<file path="src/rtl/lvds_input_axi_write.sv">
// AXI4-Lite write slave for the LVDS input CR/SR/DSIZE registers; 3-cycle minimum transaction, one outstanding write, B held until BREADY.
// Define LVDS_INPUT_WSTRB_EN to honour WSTRB byte lanes; otherwise every write updates the full register.
module lvds_input_axi_write #(
  parameter logic [31:0] DSIZE_RESET = 32'd0
) (
  input  logic        ACLK,
  input  logic        ARESETN,
  input  logic [31:0] AWADDR,
  input  logic        AWVALID,
  output logic        AWREADY,
  input  logic [31:0] WDATA,
  input  logic [3:0]  WSTRB,
  input  logic        WVALID,
  output logic        WREADY,
  output logic [1:0]  BRESP,
  output logic        BVALID,
  input  logic        BREADY,
  output logic        cr_test,
  output logic        cr_rt,
  output logic [31:0] dsize,
  output logic        sr_pc_clr
);

  typedef enum logic [1:0] {S_IDLE, S_WRITE, S_RESP} state_t;

  localparam logic [7:0] ADDR_CR    = 8'h00;
  localparam logic [7:0] ADDR_SR    = 8'h04;
  localparam logic [7:0] ADDR_DSIZE = 8'h08;

  state_t      state_q;
  logic        awready_q, wready_q, bvalid_q;
  logic        cr_test_q, cr_test_d;
  logic        cr_rt_q, cr_rt_d;
  logic [31:0] dsize_q, dsize_d;
  logic        sr_pc_clr_q, sr_pc_clr_d;
  logic [3:0]  lane_en;
  logic        unused_ok;

`ifdef LVDS_INPUT_WSTRB_EN
  assign lane_en = WSTRB;
`else
  assign lane_en = 4'hF;
`endif

  assign unused_ok = ^{AWADDR[31:8], WSTRB};

  always_ff @(posedge ACLK or negedge ARESETN) begin
    if (!ARESETN) begin
      state_q   <= S_IDLE;
      awready_q <= 1'b0;
      wready_q  <= 1'b0;
      bvalid_q  <= 1'b0;
    end else begin
      case (state_q)
        S_IDLE: begin
          // AW and W are taken together or not at all.
          if (AWVALID && WVALID) begin
            state_q   <= S_WRITE;
            awready_q <= 1'b1;
            wready_q  <= 1'b1;
          end
        end
        S_WRITE: begin
          state_q   <= S_RESP;
          awready_q <= 1'b0;
          wready_q  <= 1'b0;
          bvalid_q  <= 1'b1;
        end
        S_RESP: begin
          if (BREADY) begin
            state_q  <= S_IDLE;
            bvalid_q <= 1'b0;
          end
        end
        default: begin
          state_q   <= S_IDLE;
          awready_q <= 1'b0;
          wready_q  <= 1'b0;
          bvalid_q  <= 1'b0;
        end
      endcase
    end
  end

  always_comb begin
    cr_test_d   = cr_test_q;
    cr_rt_d     = cr_rt_q;
    dsize_d     = dsize_q;
    sr_pc_clr_d = 1'b0;
    if (state_q == S_WRITE) begin
      case (AWADDR[7:0])
        ADDR_CR: begin
          if (lane_en[0]) begin
            cr_test_d = WDATA[0];
            cr_rt_d   = WDATA[1];
          end
        end
        ADDR_SR: sr_pc_clr_d = lane_en[0] & WDATA[0];
        ADDR_DSIZE: begin
          for (int k = 0; k < 4; k++) begin
            if (lane_en[k]) dsize_d[8*k +: 8] = WDATA[8*k +: 8];
          end
        end
        default: ;
      endcase
    end
    // Capture size is word-granular.
    dsize_d[1:0] = 2'b00;
  end

  always_ff @(posedge ACLK or negedge ARESETN) begin
    if (!ARESETN) begin
      cr_test_q   <= 1'b0;
      cr_rt_q     <= 1'b0;
      dsize_q     <= {DSIZE_RESET[31:2], 2'b00};
      sr_pc_clr_q <= 1'b0;
    end else begin
      cr_test_q   <= cr_test_d;
      cr_rt_q     <= cr_rt_d;
      dsize_q     <= dsize_d;
      sr_pc_clr_q <= sr_pc_clr_d;
    end
  end

  assign AWREADY   = awready_q;
  assign WREADY    = wready_q;
  assign BVALID    = bvalid_q;
  assign BRESP     = 2'b00;
  assign cr_test   = cr_test_q;
  assign cr_rt     = cr_rt_q;
  assign dsize     = dsize_q;
  assign sr_pc_clr = sr_pc_clr_q;

endmodule

</file>
<file path="config.mk">
export PLATFORM = asap7
export DESIGN_NAME = lvds_input_axi_write
export DESIGN_NICKNAME = d
export VERILOG_FILES = /design/src/rtl/lvds_input_axi_write.sv
export SDC_FILE = /design/constraint.sdc
export NUM_CORES = 1
export LEC_CHECK = 0
export BUFFER_PORTS_ARGS = -buffer_cell BUFx2_ASAP7_75t_R
export CORE_MARGIN = 1
export CORE_UTILIZATION = 45
export CORNER = TC
export DETAILED_ROUTE_END_ITERATION = 7
export PLACE_DENSITY = 0.81
export SETUP_SLACK_MARGIN = 20.0
export SLEW_MARGIN = 20
export SYNTH_ARGS = -nofsm -noshare
export SYNTH_HDL_FRONTEND = slang
export SYNTH_SLANG_ARGS = --single-unit
</file>
<file path="constraint.sdc">
# times in ps, capacitances in fF
create_clock -name ACLK -period 490 [get_ports ACLK]
set_input_delay 24.5 -clock ACLK [delete_from_list [all_inputs] [get_ports ACLK]]
set_output_delay 24.5 -clock ACLK [all_outputs]
set_load 3 [all_outputs]
</file>
==> results of run 1 <==
## timing repair
item	in CTS	in global routing
endpoints found under the hold margin	39	0
setup buffers	0	0
setup endpoints to repair	0	0
hold buffers	35	0
resized for setup	0	0
## worst reg2reg max path, delay by kind of cell, from the launching register on
family | cells | stage delay [ps]
and+or+nand+nor | 1 | 127
buffers and inverters | 1 | 26
DFF | 1 | 83
AOI/OAI and AO/OA | 2 | 65
## registers in the layout, indices dropped and copies added, names as in the netlist
signal and cells:
BVALID 1, WREADY 1, cr_test 1, dsize 30, state_q 2, sr_pc_clr 1
cr_rt 1
## worst min-delay path by stage
stage	start	endpoint	depth (start not counted)
floorplan	ARESETN	BVALID$_DFFE_PN0P_	0
global placement	WDATA[0]	sr_pc_clr$_DFF_PN0_	2
detailed placement	WDATA[0]	sr_pc_clr$_DFF_PN0_	2
CTS	AWADDR[2]	sr_pc_clr$_DFF_PN0_	3
global route	AWADDR[2]	sr_pc_clr$_DFF_PN0_	3
finish	AWADDR[2]	sr_pc_clr$_DFF_PN0_	3
## kinds of logic after synthesis
family,Yosys count,share of synthesized area
and+or+nand+nor,17,0.06554
AOI/OAI and AO/OA,65,0.2481
other,2,0.003511
buffers and inverters,54,0.1200
DFF,37,0.5629
## routing by layer
layer / track usage / vias to the layer above / wire [um]
M7: 0 / - / 0
M2: 0.1486 / 1094 / 175
M4: 0.04255 / 47 / 67
M3: 0.1623 / 151 / 266
M5: 0.02997 / 0 / 34
M1: - / 802 / -
M6: 0 / 0 / 0
## cell type report
cell class / count / area (um^2)
clock buffer: 7 / 0.6124
tie: 41 / 1.793
timing repair buffer: 115 / 8.384
fill: 299 / 17.98
multi-input combinational: 82 / 7.815
tap: 54 / 1.575
inverter: 40 / 1.750
sequential: 37 / 14.03
## report_power, final
part,internal [mW],switching [mW]
Clock,0.0192,0.0271
Sequential,0.0613,0.00206
Combinational,0.0191,0.0201
## cells in the final DEF, fill, tap and decap left out
| master | n |
|---|---|
| BUFx2 | 121 |
| AND5x1 | 1 |
| AOI21x1 | 1 |
| AND3x1 | 2 |
| OA21x2 | 32 |
| OR5x2 | 1 |
| AO21x1 | 32 |
| NAND2x1 | 2 |
| TIELOx1 | 4 |
| AND4x1 | 2 |
| TIEHIx1 | 37 |
| OR2x2 | 2 |
| NOR2x1 | 4 |
| OR3x2 | 1 |
| DFFASRHQNx1 | 37 |
| OR4x1 | 2 |
| BUFx8 | 1 |
| INVx1 | 40 |
## stage by stage
stage                     hold WS (ps)  cell area [um^2]  total power [mW]
after floorplan                  3.337             26.62           0.08639
after global placement           47.68             32.79           0.09933
after detailed placement         47.45             32.79           0.09979
after CTS                        3.883             35.95            0.1495
after global routing            0.7740             35.95            0.1548
final                            5.906             35.95            0.1489
==> metrics.cfg, run 1 <==
[status]
outcome = complete, no violations

[synth]
synth_common_cells = INVx1, DFFASRHQNx1, AO21x1, OA21x2, BUFx2
synthTopCellsByArea = DFFASRHQNx1, OA21x2, AO21x1
yosys_warnings = 1
yosysMostFrequentCell = INVx1
yosysUniqueCellTypes = 18
seq_area_frac_synth = 0.5629
synth_cells = 175
synth-main-ff-cell = DFFASRHQNx1
ys_seq_elements = 37
synth_top_area_cell = DFFASRHQNx1
synthArstFlopShare = 1.000
synth.avg_cell_area_um2 = 0.1424
netlist_area_um2 = 24.92
yosysTopAreaCellShare = 0.5629

[die]
die_w_um = 9.441
io_pins = 113
rows = 27
core_area_um2 = 53.93
die_y_um = 9.441
start_util = 0.4620
die_area_um2 = 89.13

[routing]
first_pass_iters = 4
drt_iter0_drc = 44
wirelength_um = 543
viasPerCell = 5.569
vias = 2094
wl_per_cell_um = 1.444
ant_nets = 0
drc = 0

[critical_path]
r2r-start = state_q[0]$_DFFE_PN0P_
crit_chain = INVx1 -> AND5x1 -> AO21x1 -> OA21x2
cp-startpoint = state_q[0]$_DFFE_PN0P_
crit_buf_inv = 1
slowest_delay_ps = 127
critical_path_arrival_ps = 352
start_kind = register
cp-endpoint = dsize[4]$_DFFE_PN0P_
reg2reg_depth = 4
r2r-end = dsize[4]$_DFFE_PN0P_
worstPathMaxFanout = 31
regToRegSetupSlack_ps = 172
critical_path_depth = 4
critPathRequiredTime_ps = 524
worst_path_max_delay_cell = AND5x1
cp-end-kind = register
cp_top_family = simple AND/OR/NAND/NOR gates
criticalPathCategory = register to register

[clock_tree]
clkTransAtPathRegs_ps = 31
h-tree-depth = 2
cts_made_buffers = 5
root_buffer = BUFx2
clk_latency_ps = 50
cts_tree = done
cts_num_sinks = 37
cts_buffer_depth = 2

[power]
irDropWorstVdd_mv = 0.9406
power_leakage_nw = 28.31
pwr_density_cell_mw_per_mm2 = 4141

[final_layout]
final_cells = 376
diodes = 0
final_nets = 395
final_core_util = 0.6667
drive_gt1_frac = 0.4907
area_delta_synth_final_pct = 44.30

[placement]
dp_slack_ps = 181.2
gp_congestion = 0.5216
dp_cells = 334
dp_hpwl_um = 375
portBuffers = 80

[sta]
slew_violations = 0
fin_skew_ps = 3.977
worstMarginPinSlew_ps = 214.2
rsz0062_at_grt = no
fin_ws_ps = 171.6
setup_viol = 0
period_needed_ps = 318.4
fmax_ghz = 3.141
post-route-period-util = 0.6498
finalHoldViolations = 0
tns_ps = 0
slew_headroom = 0.3306

[global_routing]
grt_overflow = 0
grt_pass1_wl_um = 893
grt_max_degree = 38
grt_util_all_layers = 0.07823
grt_pass1_vias = 2092

[flow_run]
cap_viol_max_count = 0

[hold_path]
hp-class = input pin to register

(Power assumes the default switching activity.)
==> inputs of run 2 (changes only) <==
- ABC_AREA: not set -> 1
- PLACE_DENSITY: 0.81 -> 0.74
- clock period: 490 -> 300 ps (I/O delays scaled with it)
==> run 2 against run 1 <==
The flow now finishes with violations (negative hold slack). Synthesized cell count increased by 22%. Non-clock buffer count increased by 46. Sequential cell count unchanged. Clock power increased by 120%. Sequential power increased by 67%. Register-to-register slack got worse by 140 ps. Worst setup slack got worse by 140 ps. Power increased by 110%. Combinational power increased to 2.6 times the previous value. Via count increased by 19%. Critical path depth increased by 3. Largest power group unchanged.
==> metrics.cfg, run 2 <==
[routing]
viasPerCell = 5.265  ; -5.5%
first_pass_iters = 3  ; -1
vias = 2485  ; +19%
drt_iter0_drc = 41  ; -6.8%
wirelength_um = 688  ; +27%
wl_per_cell_um = 1.458  ; +0.93%
drc = 0  ; unchanged
ant_nets = 0  ; unchanged

[critical_path]
worstPathMaxFanout = 32  ; +3.2%
criticalPathCategory = register to register
start_kind = register
critical_path_arrival_ps = 301  ; -51 ps
critPathRequiredTime_ps = 336  ; -187 ps
cp-end-kind = register

[power]
switching_share = 0.3718  ; +0.04093
internal_power_mw = 0.1941  ; +95%
p_total_mw = 0.3091  ; +110%
comb_power_share = 0.327  ; +0.063
pwr_density_cell_mw_per_mm2 = 5817  ; +40%
irDropWorstVdd_mv = 2.758  ; +190%
p_switching_mw = 0.1149  ; +130%
pwr-share-clk = 0.328  ; +0.017
p_seq_frac = 0.345  ; -0.080
power_leakage_nw = 42.74  ; +51%

[placement]
dp_hpwl_um = 477.9  ; +27%
gp_congestion = 0.5063  ; -2.9%
portBuffers = 80  ; unchanged

[synth]
yosys_warnings = 1  ; unchanged
synthArstFlopShare = 1.000  ; unchanged
synth_comb_area_leader = simple AND/OR/NAND/NOR gates
synth-main-ff-cell = DFFASRHQNx1
yosysTopAreaCellShare = 0.3555  ; -0.2074
synthSimpleGateAreaFrac = 0.3932  ; +0.3277
synth_common_cells = DFFASRHQNx1, NAND2x2, OAI21x1
synthTopCellsByArea = DFFASRHQNx1, NAND3x2, NAND2x2
synthAdderAreaFrac = 0  ; unchanged
synth_cells = 213  ; +22%
yosysMostFrequentCell = DFFASRHQNx1
ys_seq_elements = 37  ; unchanged
synth.avg_cell_area_um2 = 0.1852  ; +30%
seq_area_frac_synth = 0.3555  ; -0.2074
synth-compound-area-share = 0.1050  ; -0.1431
netlist_area_um2 = 39.45  ; +58%
synth_top_area_cell = DFFASRHQNx1
yosysUniqueCellTypes = 22  ; +4
synthXorXnorAreaFrac = 0  ; unchanged

[global_routing]
grt_util_all_layers = 0.07009  ; -0.008133
grt_use_m4 = 0.02619  ; -0.01636
grt-busiest-layer = M3
grt_pass1_wl_um = 1147  ; +28%
grt_max_degree = 38  ; unchanged
use_m2 = 0.1273  ; -0.02126
gr-usage-m3 = 0.1541  ; -0.008177
grt_pass1_vias = 2684  ; +28%
grt_overflow = 0  ; unchanged

[final_layout]
largest_register_ffs = 30  ; unchanged
diodes = 0  ; unchanged
final_cell_mix = BUFx2, DFFASRHQNx1, TIEHIx1, NAND2x2, OAI21x1
drive_gt1_frac = 0.6782  ; +0.1875
final_common_cell = BUFx2
area_delta_synth_final_pct = 34.70
final_nets = 476  ; +21%
fill_cells = 411  ; +37%
final_core_util = 0.6233  ; -0.04338

[clock_tree]
h-tree-depth = 2  ; unchanged
postCtsSetupRepairBufs = 0  ; unchanged
cts_num_sinks = 37  ; unchanged
clk_latency_ps = 53  ; +2 ps
root_buffer = BUFx2
cts_tree = done
cts_made_buffers = 5  ; unchanged
cts_buffer_depth = 2  ; unchanged
clkTransAtPathRegs_ps = 36  ; +5 ps

[sta]
rsz0062_at_grt = no
fmax_ghz = 3.774  ; +20%
finalHoldViolations = 7  ; +7
setup_viol = 0  ; unchanged
slew_violations = 0  ; unchanged
tns_ps = 0  ; unchanged
post-route-period-util = 0.8831  ; +0.2333
worstMarginPinSlew_ps = 176.6  ; -37.61 ps
holdWs_ps = -3.513  ; -9.419 ps
slew_headroom = 0.4481  ; +0.1175
fin_skew_ps = 4.772  ; +0.7951 ps
period_needed_ps = 264.9  ; -53.47 ps

[die]
die_y_um = 11.36  ; +20%
core_area_um2 = 85.26  ; +58%
start_util = 0.4627  ; +0.0006995
io_pins = 113  ; unchanged
die_area_um2 = 129.1  ; +45%
rows = 34  ; +26%
die_w_um = 11.36  ; +20%

[flow_run]
cap_viol_max_count = 0  ; unchanged

[hold_path]
hp-class = input pin to asynchronous set/reset pin

[status]
outcome = complete, but fails checks
violations = negative hold slack

[run 2: cell count changes after synthesis, moves of 5 or more]
| cell | previous run | this run |
|---|---|---|
| NAND2x2 | 0 | 33 |
| BUFx12f | 0 | 6 |
| NOR2x2 | 0 | 5 |
| OA21x2 | 32 | 2 |
| NAND3x2 | 0 | 30 |
| OAI21x1 | 0 | 33 |
| INVx1 | 40 | 9 |
| BUFx2 | 11 | 5 |
| AO21x1 | 32 | 1 |
| INVx3 | 0 | 31 |
[run 2: power groups by stage]
stage | Sequential (mW) | Clock [mW] | Combinational [mW]
finish | 0.106 | 0.101 | 0.101
global route | 0.107 | 0.107 | 0.106
CTS | 0.107 | 0.104 | 0.101
detailed placement | 0.110 | 0 | 0.0853
global placement | 0.110 | 0 | 0.0849
floorplan | 0.109 | 0 | 0.0592
[run 2: area by class of cell]
class                      instances  area, um^2  area share
sequential                        37       14.03      0.2639
tap                               68       1.983     0.03731
tie                               41       1.793     0.03374
multi-input combinational        116       19.65      0.3698
timing repair buffer             161       12.01      0.2261
inverter                          41       2.756     0.05185
clock buffer                       8      0.9185     0.01728
[run 2: stage by stage]
step / setup WS (ps) / instances / cell area (um^2)
after floorplan: 72.88 / 252 / 41.16
after global placement: 56.28 / 390 / 46.83
after detailed placement: 52.57 / 390 / 46.83
after CTS: 47.58 / 472 / 53.14
after global routing: 41.01 / 472 / 53.14
final: 35.06 / 472 / 53.14
[run 2: logic make-up after synthesis]
family,after synthesis
buf+inv,58
flops,37
simple gates,80
other cells,2
compound gates,36
[run 2: path summary, 6_finish.rpt]
check | end | slack, ps | start | cells past startpoint
setup / recovery | dsize[6]$_DFFE_PN0P_ | 35 | state_q[0]$_DFFE_PN0P_ | 7
hold / removal | dsize[12]$_DFFE_PN0P_ | -4 | ARESETN | 2
setup reg to reg | dsize[6]$_DFFE_PN0P_ | 35 | state_q[0]$_DFFE_PN0P_ | 7
hold reg to reg | cr_test$_DFFE_PN0P_ | 65 | cr_test$_DFFE_PN0P_ | 3
max in group asynchronous | dsize[4]$_DFFE_PN0P_ | 255 | ARESETN | 2
min in group ACLK | cr_rt$_DFFE_PN0P_ | 3 | AWADDR[3] | 4
[run 2: repair_timing]
| action | CTS | global route |
|---|---|---|
| hold endpoints to repair | 74 | 0 |
| gates resized for setup | 0 | 0 |
| hold buffers | 74 | 0 |
[run 2: per-layer routing]
metal	vias up	wire length, um
M1	964	-
M5	0	53
M3	123	360
M2	1344	211
M4	54	61
M7	-	0
M6	0	0
[run 2: critical path, cell delays in order, from the launching register on]
cell and delay (ps):
DFFASRHQNx1 88, INVx4 18, NAND2x2 15, NOR2x2 17
NAND2x2 12, BUFx6f 31, OAI21x1 25, NAND2x2 17
